==> config.mk <==
export PLATFORM = asap7
export DESIGN_NAME = hmnoc_cluster_seq
export DESIGN_NICKNAME = d
export VERILOG_FILES = /design/src/rtl/hmnoc_pkg.sv /design/src/rtl/hmnoc_glb_rd_stream.sv /design/src/rtl/hmnoc_cluster_seq.sv
export SDC_FILE = /design/constraint.sdc
export NUM_CORES = 1
export LEC_CHECK = 0
export ABC_AREA = 1
export BUFFER_PORTS_ARGS = -buffer_cell BUFx4_ASAP7_75t_R
export CAP_MARGIN = 20
export CORE_MARGIN = 1
export CORE_UTILIZATION = 25
export CORNER = BC
export DETAILED_ROUTE_END_ITERATION = 6
export MAX_ROUTING_LAYER = M5
export PLACE_DENSITY_LB_ADDON = 0.25
export SLEW_MARGIN = 0
export SYNTH_ARGS = -nofsm -noshare
export SYNTH_HDL_FRONTEND = slang
export SYNTH_SLANG_ARGS = --single-unit
==> constraint.sdc <==
# times in ps, capacitances in fF
create_clock -name clk -period 244 [get_ports clk]
set_input_delay 12.2 -clock clk [delete_from_list [all_inputs] [get_ports clk]]
set_output_delay 12.2 -clock clk [all_outputs]
set_load 2 [all_outputs]
==> src/rtl/hmnoc_pkg.sv <==
// Shared types for the HMNoC west-cluster sequencer: router direction codes and sequencer states.
package hmnoc_pkg;

  typedef enum logic [3:0] {
    ALL       = 4'd0,
    NORTH     = 4'd1,
    SOUTH     = 4'd2,
    WEST      = 4'd3,
    EAST      = 4'd4,
    EASTNORTH = 4'd5,
    EASTSOUTH = 4'd6,
    EASTWEST  = 4'd7,
    WESTNORTH = 4'd8,
    WESTSOUTH = 4'd9,
    WESTEAST  = 4'd10
  } router_dir_e;

  typedef enum logic [3:0] {
    S_IDLE    = 4'd0,
    S_CFG     = 4'd1,
    S_LD_W    = 4'd2,
    S_LD_A    = 4'd3,
    S_WAIT_LD = 4'd4,
    S_RUN     = 4'd5,
    S_WAIT_C  = 4'd6,
    S_DRAIN   = 4'd7,
    S_DONE    = 4'd8
  } seq_state_e;

  function automatic logic is_busy_state(input seq_state_e s);
    return (s != S_IDLE) && (s != S_DONE);
  endfunction

endpackage

==> src/rtl/hmnoc_glb_rd_stream.sv <==
// One GLB read stream: address counter, read strobe, read-latency delay line and load-enable window.
module hmnoc_glb_rd_stream
  import hmnoc_pkg::*;
#(
  parameter int ADDR_WIDTH = 9,
  parameter int CNT_WIDTH  = 5,
  parameter int NUM_WORDS  = 9,
  parameter int BASE_ADDR  = 0,
  parameter int RD_LAT     = 1
) (
  input  logic                  clk,
  input  logic                  reset,
  input  logic                  clr,
  input  logic                  start,
  output logic                  read_req,
  output logic [ADDR_WIDTH-1:0] r_addr,
  output logic                  west_en,
  output logic                  load_en,
  output logic                  last,
  output logic                  drained
);

  localparam logic [CNT_WIDTH-1:0]  LAST_CNT = CNT_WIDTH'(NUM_WORDS - 1);
  localparam logic [ADDR_WIDTH-1:0] BASE     = ADDR_WIDTH'(BASE_ADDR);
  localparam logic [RD_LAT-1:0]     UP_MASK  = {RD_LAT{1'b1}} >> 1;

  logic                  req_q, req_d;
  logic [CNT_WIDTH-1:0]  cnt_q, cnt_d;
  logic [ADDR_WIDTH-1:0] addr_q, addr_d;
  logic [RD_LAT-1:0]     dly_q, dly_d;
  logic                  load_en_q, load_en_d;

  assign last     = req_q && (cnt_q == LAST_CNT);
  assign drained  = !req_q && (dly_q == '0);
  assign read_req = req_q;
  assign r_addr   = addr_q;
  assign west_en  = dly_q[RD_LAT-1];
  assign load_en  = load_en_q;

  always_comb begin
    req_d     = req_q;
    cnt_d     = cnt_q;
    addr_d    = addr_q;
    load_en_d = load_en_q;
    dly_d[0]  = req_q;
    for (int i = 1; i < RD_LAT; i++) begin
      dly_d[i] = dly_q[i-1];
    end
    if (clr) begin
      req_d     = 1'b0;
      cnt_d     = '0;
      addr_d    = BASE;
      load_en_d = 1'b0;
      dly_d     = '0;
    end else if (start) begin
      req_d     = 1'b1;
      cnt_d     = '0;
      addr_d    = BASE;
      load_en_d = 1'b1;
    end else begin
      if (last) begin
        req_d = 1'b0;
      end else if (req_q) begin
        cnt_d  = cnt_q + CNT_WIDTH'(1);
        addr_d = addr_q + ADDR_WIDTH'(1);
      end else begin
        req_d = 1'b0;
      end
      // Window closes once the final enable is on the output with nothing behind it.
      if (dly_q[RD_LAT-1] && !req_q && ((dly_q & UP_MASK) == '0)) begin
        load_en_d = 1'b0;
      end else begin
        load_en_d = load_en_q;
      end
    end
  end

  always_ff @(posedge clk or negedge reset) begin
    if (!reset) begin
      req_q     <= 1'b0;
      cnt_q     <= '0;
      addr_q    <= BASE;
      dly_q     <= '0;
      load_en_q <= 1'b0;
    end else begin
      req_q     <= req_d;
      cnt_q     <= cnt_d;
      addr_q    <= addr_d;
      dly_q     <= dly_d;
      load_en_q <= load_en_d;
    end
  end

endmodule

==> src/rtl/hmnoc_cluster_seq.sv <==
// HMNoC west-cluster sequencer: configure routers, stream weights/iacts, compute, drain psums.
// Optional HMNOC_SEQ_PERF_EN adds cycle_count/stall_count performance counters.
module hmnoc_cluster_seq
  import hmnoc_pkg::*;
#(
  parameter int DATA_WIDTH     = 16,
  parameter int ADDR_WIDTH     = 9,
  parameter int KERNEL_SIZE    = 3,
  parameter int ACT_SIZE       = 5,
  parameter int X_DIM          = 3,
  parameter int W_READ_ADDR    = 0,
  parameter int A_READ_ADDR    = 0,
  parameter int PSUM_LOAD_ADDR = 0,
  parameter int GLB_RD_LAT     = 1
) (
  input  logic                  clk,
  input  logic                  reset,
  input  logic                  go,
  input  logic                  abort,
  output logic                  busy,
  output logic                  done,
  output logic [3:0]            router_mode_wght,
  output logic [3:0]            router_mode_iact,
  output logic [3:0]            router_mode_psum,
  output logic                  read_req_wght,
  output logic [ADDR_WIDTH-1:0] r_addr_wght,
  output logic                  read_req_iact,
  output logic [ADDR_WIDTH-1:0] r_addr_iact,
  output logic                  west_enable_i_wght,
  output logic                  west_enable_i_iact,
  output logic                  load_en_wght,
  output logic                  load_en_act,
  input  logic                  load_done,
  output logic                  start,
  input  logic                  compute_done,
  output logic                  west_enable_i_psum,
  output logic [((X_DIM > 1) ? $clog2(X_DIM) : 1)-1:0] psum_sel,
  output logic [ADDR_WIDTH-1:0] w_addr_psum
`ifdef HMNOC_SEQ_PERF_EN
  ,
  output logic [31:0]           cycle_count,
  output logic [31:0]           stall_count
`endif
);

  localparam int NUM_WGHT = KERNEL_SIZE * KERNEL_SIZE;
  localparam int NUM_IACT = ACT_SIZE * ACT_SIZE;
  localparam int CNT_W    = $clog2(((NUM_IACT > NUM_WGHT) ? NUM_IACT : NUM_WGHT) + 1);
  localparam int SEL_W    = (X_DIM > 1) ? $clog2(X_DIM) : 1;
  localparam logic [SEL_W-1:0] LAST_SEL = SEL_W'(X_DIM - 1);

  // Datapath width belongs to the cluster; the sequencer never touches data words.
  if (DATA_WIDTH <= 0) begin : g_bad_data_width
  end

  seq_state_e            state_q, state_d;
  router_dir_e           mode_w_q, mode_w_d, mode_a_q, mode_a_d, mode_p_q, mode_p_d;
  logic                  busy_q, busy_d, done_q, done_d, start_q, start_d;
  logic                  wep_q, wep_d;
  logic [SEL_W-1:0]      sel_q, sel_d;
  logic [ADDR_WIDTH-1:0] paddr_q, paddr_d;
  logic                  w_start_s, a_start_s, w_last_s, a_last_s, w_drained_s, a_drained_s;
  logic                  go_accept_s;

  assign go_accept_s = go && !abort && ((state_q == S_IDLE) || (state_q == S_DONE));
  assign w_start_s   = (state_q == S_CFG);
  assign a_start_s   = (state_q == S_LD_W) && w_last_s;

  hmnoc_glb_rd_stream #(
    .ADDR_WIDTH(ADDR_WIDTH), .CNT_WIDTH(CNT_W), .NUM_WORDS(NUM_WGHT),
    .BASE_ADDR(W_READ_ADDR), .RD_LAT(GLB_RD_LAT)
  ) u_wght (
    .clk(clk), .reset(reset), .clr(abort), .start(w_start_s),
    .read_req(read_req_wght), .r_addr(r_addr_wght), .west_en(west_enable_i_wght),
    .load_en(load_en_wght), .last(w_last_s), .drained(w_drained_s)
  );

  hmnoc_glb_rd_stream #(
    .ADDR_WIDTH(ADDR_WIDTH), .CNT_WIDTH(CNT_W), .NUM_WORDS(NUM_IACT),
    .BASE_ADDR(A_READ_ADDR), .RD_LAT(GLB_RD_LAT)
  ) u_iact (
    .clk(clk), .reset(reset), .clr(abort), .start(a_start_s),
    .read_req(read_req_iact), .r_addr(r_addr_iact), .west_en(west_enable_i_iact),
    .load_en(load_en_act), .last(a_last_s), .drained(a_drained_s)
  );

  always_comb begin
    state_d  = state_q;
    mode_w_d = mode_w_q;
    mode_a_d = mode_a_q;
    mode_p_d = mode_p_q;
    start_d  = 1'b0;
    wep_d    = 1'b0;
    sel_d    = sel_q;
    paddr_d  = paddr_q;
    // Abort returns to reset values but keeps the psum write pointer.
    if (abort) begin
      state_d  = S_IDLE;
      mode_w_d = ALL;
      mode_a_d = ALL;
      mode_p_d = ALL;
      sel_d    = '0;
    end else begin
      case (state_q)
        S_IDLE, S_DONE: begin
          if (go_accept_s) begin
            state_d  = S_CFG;
            mode_w_d = WEST;
            mode_a_d = WEST;
            mode_p_d = EAST;
          end else begin
            state_d = S_IDLE;
          end
        end
        S_CFG:     state_d = S_LD_W;
        S_LD_W:    state_d = w_last_s ? S_LD_A : S_LD_W;
        S_LD_A:    state_d = a_last_s ? S_WAIT_LD : S_LD_A;
        S_WAIT_LD: begin
          if (w_drained_s && a_drained_s && load_done) begin
            state_d = S_RUN;
            start_d = 1'b1;
          end else begin
            state_d = S_WAIT_LD;
          end
        end
        S_RUN:     state_d = S_WAIT_C;
        S_WAIT_C: begin
          if (compute_done) begin
            state_d = S_DRAIN;
            wep_d   = 1'b1;
            sel_d   = '0;
          end else begin
            state_d = S_WAIT_C;
          end
        end
        S_DRAIN: begin
          paddr_d = paddr_q + ADDR_WIDTH'(1);
          if (sel_q == LAST_SEL) begin
            state_d = S_DONE;
            sel_d   = '0;
          end else begin
            sel_d = sel_q + SEL_W'(1);
            wep_d = 1'b1;
          end
        end
        default:   state_d = S_IDLE;
      endcase
    end
    busy_d = is_busy_state(state_d);
    done_d = (state_d == S_DONE);
  end

  always_ff @(posedge clk or negedge reset) begin
    if (!reset) begin
      state_q  <= S_IDLE;
      mode_w_q <= ALL;
      mode_a_q <= ALL;
      mode_p_q <= ALL;
      busy_q   <= 1'b0;
      done_q   <= 1'b0;
      start_q  <= 1'b0;
      wep_q    <= 1'b0;
      sel_q    <= '0;
      paddr_q  <= ADDR_WIDTH'(PSUM_LOAD_ADDR);
    end else begin
      state_q  <= state_d;
      mode_w_q <= mode_w_d;
      mode_a_q <= mode_a_d;
      mode_p_q <= mode_p_d;
      busy_q   <= busy_d;
      done_q   <= done_d;
      start_q  <= start_d;
      wep_q    <= wep_d;
      sel_q    <= sel_d;
      paddr_q  <= paddr_d;
    end
  end

  assign busy               = busy_q;
  assign done               = done_q;
  assign start              = start_q;
  assign router_mode_wght   = mode_w_q;
  assign router_mode_iact   = mode_a_q;
  assign router_mode_psum   = mode_p_q;
  assign west_enable_i_psum = wep_q;
  assign psum_sel           = sel_q;
  assign w_addr_psum        = paddr_q;

`ifdef HMNOC_SEQ_PERF_EN
  logic [31:0] cyc_q, cyc_d, stall_q, stall_d;

  // Counting covers CFG through DONE; values freeze in IDLE until the next accepted go.
  always_comb begin
    if (go_accept_s) begin
      cyc_d   = 32'd0;
      stall_d = 32'd0;
    end else if (state_q != S_IDLE) begin
      cyc_d   = cyc_q + 32'd1;
      stall_d = ((state_q == S_WAIT_LD) || (state_q == S_WAIT_C)) ? stall_q + 32'd1 : stall_q;
    end else begin
      cyc_d   = cyc_q;
      stall_d = stall_q;
    end
  end

  always_ff @(posedge clk or negedge reset) begin
    if (!reset) begin
      cyc_q   <= 32'd0;
      stall_q <= 32'd0;
    end else begin
      cyc_q   <= cyc_d;
      stall_q <= stall_d;
    end
  end

  assign cycle_count = cyc_q;
  assign stall_count = stall_q;
`endif

endmodule

==> results of run 1 <==
-- cells by family after synthesis --
logic type / after synthesis
xor+xnor: 12
other cells: 2
flops: 53
buf+inv: 75
compound gates: 54
simple gates: 120
-- flip-flops by register name, indices dropped and copies added (netlist names) --
register            cells
u_iact.read_req         1
u_iact.load_en          1
busy                    1
router_mode_iact        1
done                    1
state_q                 3
start                   1
u_iact.r_addr           9
u_wght.load_en          1
west_enable_i_psum      1
u_iact.west_en          1
u_iact.cnt_q            5
u_wght.r_addr           9
u_wght.west_en          1
w_addr_psum             9
u_wght.read_req         1
u_wght.cnt_q            5
psum_sel                2
-- final cells by class --
| cell class | count | area share, % |
|---|---|---|
| Inverter | 62 | 5.19 |
| Multi-Input combinational cell | 186 | 35.9 |
| Tie cell | 60 | 4.77 |
| Sequential cell | 53 | 36.5 |
| Timing Repair Buffer | 60 | 10.6 |
| Clock buffer | 8 | 1.91 |
| Tap cell | 96 | 5.09 |
-- placed cells by master, fill, tap and decap left out --
master / n
AND2x2: 12
AND3x1: 17
AND4x1: 1
AO21x1: 14
AO31x2: 1
AOI21x1: 11
BUFx12: 2
BUFx2: 9
BUFx3: 3
BUFx4: 54
DFFASRHQNx1: 53
INVx1: 57
INVx2: 3
INVx4: 1
INVx5: 1
NAND2x1: 37
NAND2x2: 2
NAND3x1: 6
NOR2x1: 27
NOR2x2: 6
NOR3x1: 5
OA21x2: 10
OAI21x1: 14
OAI22x1: 4
OR2x2: 1
OR3x1: 3
OR4x1: 2
OR5x1: 1
TIEHIx1: 53
TIELOx1: 7
XNOR2x2: 1
XOR2x2: 11
-- report_power, final --
group | leakage (nW) | switching (mW) | internal (mW) | total, mW
Clock | 0.881 | 0.105 | 0.110 | 0.215
Sequential | 5.43 | 0.00463 | 0.195 | 0.200
Combinational | 20.8 | 0.0491 | 0.0287 | 0.0778
-- Yosys cell counts (2+ instances only) --
library cell	instances	share of area, %
AND2x2	12	2.4
AND3x1	17	3.4
AO21x1	14	2.8
AOI21x1	11	2.9
BUFx2	13	2.2
DFFASRHQNx1	53	46
INVx1	57	5.7
INVx2	3	0.40
NAND2x1	37	7.4
NAND2x2	2	0.67
NAND3x1	6	2.2
NOR2x1	27	5.4
NOR2x2	6	2.0
NOR3x1	5	1.8
OA21x2	10	2.3
OAI21x1	14	3.7
OAI22x1	4	1.3
OR3x1	3	0.60
OR4x1	2	0.47
XOR2x2	11	4.0
-- worst max path at each step --
stage	cells after the start	slack (ps)	start	end
floorplan	7	43	u_iact.cnt_q[0]	u_iact.r_addr[0]
global route	7	25	u_iact.cnt_q[2]	u_iact.r_addr[0]
detailed placement	7	35	u_iact.cnt_q[2]	u_iact.r_addr[0]
global placement	7	39	u_iact.cnt_q[2]	u_iact.r_addr[0]
finish	7	34	u_iact.cnt_q[2]	u_iact.r_addr[0]
CTS	7	33	u_iact.cnt_q[2]	u_iact.r_addr[0]
-- routing by layer --
metal	up-vias	wire length [µm]	share of wire (%)
M1	1133	-	-
M4	33	56	6.8
M6	0	0	0
M5	0	34	4.1
M3	98	367	44
M7	-	0	0
M2	1587	371	45
-- critical path, cell delays in order, from the launching register on --
cell	delay, ps
DFFASRHQNx1	54
INVx1	15
OR4x1	37
NAND2x2	24
INVx5	13
NOR2x2	25
NOR2x2	17
AOI21x1	12
-- metrics by stage --
step | util, % | setup WS, ps | area (µm²) | hold slack [ps]
5_1_grt | 32.2 | 25.1 | 55.0 | 2.65
3_3_place_gp | 31.3 | 38.5 | 53.4 | 32.0
2_1_floorplan | - | 42.7 | 46.3 | -4.70
3_5_place_dp | 31.3 | 35.1 | 53.4 | 32.1
6_report | 32.2 | 33.8 | 55.0 | 3.67
4_1_cts | 32.2 | 33.3 | 55.0 | 3.09
==> flow_summary.json, run 1 <==
{
  "outcome": "complete, no violations",
  "yosys.area_share.xor_xnor_pct": 4.40,
  "multiInputGateArea_um2": 19.7,
  "ys.flop_type": "DFFASRHQNx1",
  "hold_depth": 4,
  "clk_pin_slew_ps": 21,
  "path_max_fanout": 10,
  "netlist_area_um2": 43.7,
  "synth-simple-area-share_pct": 27.1,
  "nets": 434,
  "yosysWarnings": 1,
  "fillers": 818,
  "grt_use_m3_pct": 8.30,
  "regArea_um2": 20.1,
  "drive_gt1_share_pct": 27.3,
  "vias_per_cell": 5.43,
  "cts_max_path_buffers": 2,
  "start_kind": "register",
  "cts.sinks": 53,
  "first_global_vias": 2794,
  "synthAdderAreaFrac_pct": 0,
  "ys_seq_area_share_pct": 45.9,
  "grtUsagem2_pct": 10.6,
  "grt_overflow": 0,
  "syn_avg_cell_area_um2": 0.138,
  "insertion_delay_ps": 45,
  "min-delay-start": "load_done",
  "stdcell_count": 525,
  "hold_class": "in -> reg",
  "drt-initial-drc-count": 93,
  "worstSetupPathType": "reg -> reg",
  "drc": 0,
  "min_period_over_period_pct": 86.1,
  "wl_per_cell_um": 1.58,
  "final_hold_viol_count": 0,
  "diodes": 0,
  "netlist_instances": 316,
  "place_hpwl_um": 626,
  "cts_made_buffers": 5,
  "core_area_um2": 171,
  "postCtsSetupBuffers": 0,
  "ios": 57,
  "finClkSkew_ps": 3.32,
  "drt.antenna.violating_nets": 0,
  "r2r-end": "u_iact.r_addr[0]",
  "finalSetupTns_ps": 0,
  "track_usage_pct": 5.94,
  "finalWeightedCongestion": 0.565,
  "slew_viol_final": 0,
  "synth_comb_area_leader": "simple AND/OR/NAND/NOR gates",
  "drtPass1Iterations": 2,
  "synth_compound_area_share_pct": 13.7,
  "power_density_mw_per_mm2": 8950,
  "required_ps": 277,
  "async_flop_share_pct": 100,
  "dieHeight_um": 15.2,
  "maxCapViolations": 0,
  "cts_hold_buf": 8,
  "ctsResizeCount": 0,
  "crit_arrival_ps": 243,
  "die-area_um2": 232,
  "busiest_layer": "M2",
  "grt_pass1_wl_um": 1340,
  "leakagePower_nw": 27.1,
  "cts_tree": "done",
  "vias": 2851,
  "setup_viol_count_final": 0,
  "grt_setup_unrepaired": "no",
  "dp_cells": 509,
  "end_kind": "register",
  "clockRootBuffer": "BUFx4",
  "power_uw": 493,
  "cts_max_level": 2,
  "max_slew_margin_pct": 64.3,
  "r2r_slack_ps": 34,
  "initial_core_util_pct": 25.6,
  "r2r_start": "u_iact.cnt_q[2]",
  "whs_endpoint": "start",
  "ys_ff_latch": 53,
  "fmax_ghz": 4.76,
  "reg2reg_depth": 7,
  "m4_usage_pct": 1.75,
  "layout_min_cycle_time_ps": 210,
  "finalWirelength_um": 829,
  "ys_types": 29,
  "area_delta_synth_final_pct": 25.8,
  "port_buffers": 49,
  "tightest_slew_ps": 114,
  "fp-row-count": 48,
  "die_w_um": 15.2,
  "grt_max_degree": 35,
  "peakVddDrop_mv": 2.85
}
(Power assumes the default switching activity.)
==> inputs of run 2 (changes only) <==
CELL_PAD_IN_SITES_DETAIL_PLACEMENT = 0   (was unset)
CELL_PAD_IN_SITES_GLOBAL_PLACEMENT = 1   (was unset)
==> flow_summary.json, run 2 (same netlist as run 1, synthesis figures left out) <==
{
  "outcome": "complete, no violations",
  "insertion_delay_ps": 47,
  "path_cells": "NAND2x2 > OR4x1 > NAND2x2 > INVx5 > NOR2x2 > NOR2x2 > AOI21x1",
  "grt_pass1_wl_um": 1380,
  "fp-row-count": 48,
  "peakVddDrop_mv": 3.39,
  "layout_commonest_cell": "INVx1",
  "ctsResizeCount": 0,
  "required_ps": 278,
  "maxCapViolations": 0,
  "power_uw": 461,
  "dieHeight_um": 15.2,
  "r2r_slack_ps": 28,
  "power.clock.fraction_pct": 39.6,
  "core_area_um2": 171,
  "wl_m2_um": 354,
  "cp-startpoint": "u_iact.cnt_q[0]",
  "worstSetupPathType": "reg -> reg",
  "crit_arrival_ps": 250,
  "port_buffers": 49,
  "path_depth": 7,
  "post-route-util_pct": 32.2,
  "clockRootBuffer": "BUFx4",
  "wl_per_cell_um": 1.63,
  "netSwitchingPower_uw": 177,
  "power_density_mw_per_mm2": 8380,
  "drc": 0,
  "pwr-share-seq_pct": 43.4,
  "track_usage_pct": 6.19,
  "drt.antenna.violating_nets": 0,
  "start_kind": "register",
  "die-area_um2": 232,
  "initial_core_util_pct": 25.6,
  "tightest_slew_ps": 159,
  "grt_overflow": 0,
  "max_slew_margin_pct": 50.3,
  "first_global_vias": 2784,
  "finalWirelength_um": 857,
  "critical-path-max-stage-delay_ps": 63,
  "layout_min_cycle_time_ps": 216,
  "grt_setup_unrepaired": "no",
  "clk_pin_slew_ps": 25,
  "nets": 435,
  "hold_depth": 4,
  "final_hold_viol_count": 0,
  "vias": 2816,
  "finalSetupTns_ps": 0,
  "drive_gt1_share_pct": 27.4,
  "finClkSkew_ps": 4.48,
  "diodes": 0,
  "r2r_start": "u_iact.cnt_q[0]",
  "die_w_um": 15.2,
  "path_max_fanout": 10,
  "cts_max_path_buffers": 2,
  "area_delta_synth_final_pct": 25.9,
  "cp.buffers_inverters": 1,
  "min-delay-start": "abort",
  "fillers": 861,
  "layout_common_cells": "INVx1 (57), BUFx4 (54), DFFASRHQNx1 (53), TIEHIx1 (53), NAND2x1 (37)",
  "cts_tree": "done",
  "fmax_ghz": 4.63,
  "end_kind": "register",
  "hold_class": "in -> reg",
  "slew_viol_final": 0,
  "ios": 57,
  "cts.sinks": 53,
  "place_hpwl_um": 638,
  "reg2reg_depth": 7,
  "route.m3.wl_um": 416,
  "critPathSlowestCell": "DFFASRHQNx1",
  "drt-initial-drc-count": 28,
  "cell_internal_pwr_uw": 285,
  "m4_wirelength_um": 50,
  "cts_made_buffers": 5,
  "drtPass1Iterations": 3,
  "min_period_over_period_pct": 88.4,
  "leakagePower_nw": 26.8,
  "grt_max_degree": 48,
  "comb_power_share_pct": 17.0,
  "vias_per_cell": 5.35,
  "cts_max_level": 2,
  "finalWeightedCongestion": 0.574,
  "crit_family": "simple AND/OR/NAND/NOR gates",
  "p_sw_share_pct": 38.3,
  "setup_viol_count_final": 0
}
run 2: cell types whose count changed in the layout (fill, tap and decap cells not counted):
cell	previous run	this run
BUFx12	2	0
INVx5	1	2
CKINVDCx5p33	0	1
INVx4	1	2
BUFx3	3	2
BUFx2	9	10
run 2: metrics by stage:
stage               hold slack, ps  area, µm²  setup slack, ps  instances
floorplan                    -4.70       46.3             42.7        374
global placement              32.3       53.3             34.6        508
detailed placement            32.6       53.3             29.9        508
CTS                           5.06       55.0             27.7        526
global route                  5.50       55.0             18.4        526
finish                        6.09       55.0             28.2        526
run 2: worst reg2reg max path, stage by stage (launching register included):
cell and delay, ps:
DFFASRHQNx1 63, NAND2x2 13, OR4x1 35, NAND2x2 25, INVx5 13, NOR2x2 26, NOR2x2 18, AOI21x1 12
run 2: path summary, 6_finish.rpt:
check / endpoint
hold / removal: psum_sel[0]
hold reg to reg: w_addr_psum[2]
setup reg to reg: u_iact.r_addr[0]
min in group asynchronous: u_wght.r_addr[4]
setup / recovery: u_iact.r_addr[0]
max in group asynchronous: u_iact.cnt_q[0]
run 2: power by group through the flow:
| stage | registers, mW | clock network (mW) | logic, mW |
|---|---|---|---|
| 3_5_place_dp | 0.207 | 0 | 0.0758 |
| 3_3_place_gp | 0.207 | 0 | 0.0756 |
| 4_1_cts | 0.200 | 0.191 | 0.0797 |
| 2_1_floorplan | 0.206 | 0 | 0.0547 |
| 5_1_grt | 0.201 | 0.199 | 0.0839 |
| 6_report | 0.200 | 0.183 | 0.0786 |
run 2: cell type report:
type	instances	area, µm²	area share, %
tap	96	2.80	5.09
multi-input combinational	186	19.7	35.9
timing repair buffer	61	5.90	10.7
inverter	62	2.86	5.19
tie	60	2.62	4.77
clock buffer	5	0.510	0.927
sequential	53	20.1	36.5
clock inverter	3	0.510	0.927
run 2: metal layers:
layer,share of wire (%),GRT usage [%]
M7,0,-
M4,5.8,1.79
M3,49,9.31
M5,4.1,1.81
M2,41,10.4
M6,0,-
run 2: what timing repair did:
item	4_1_cts	5_1_grt
hold buffers	10	0
setup buffers	0	0
endpoints found under the setup margin	0	0
endpoints found under the hold margin	60	0
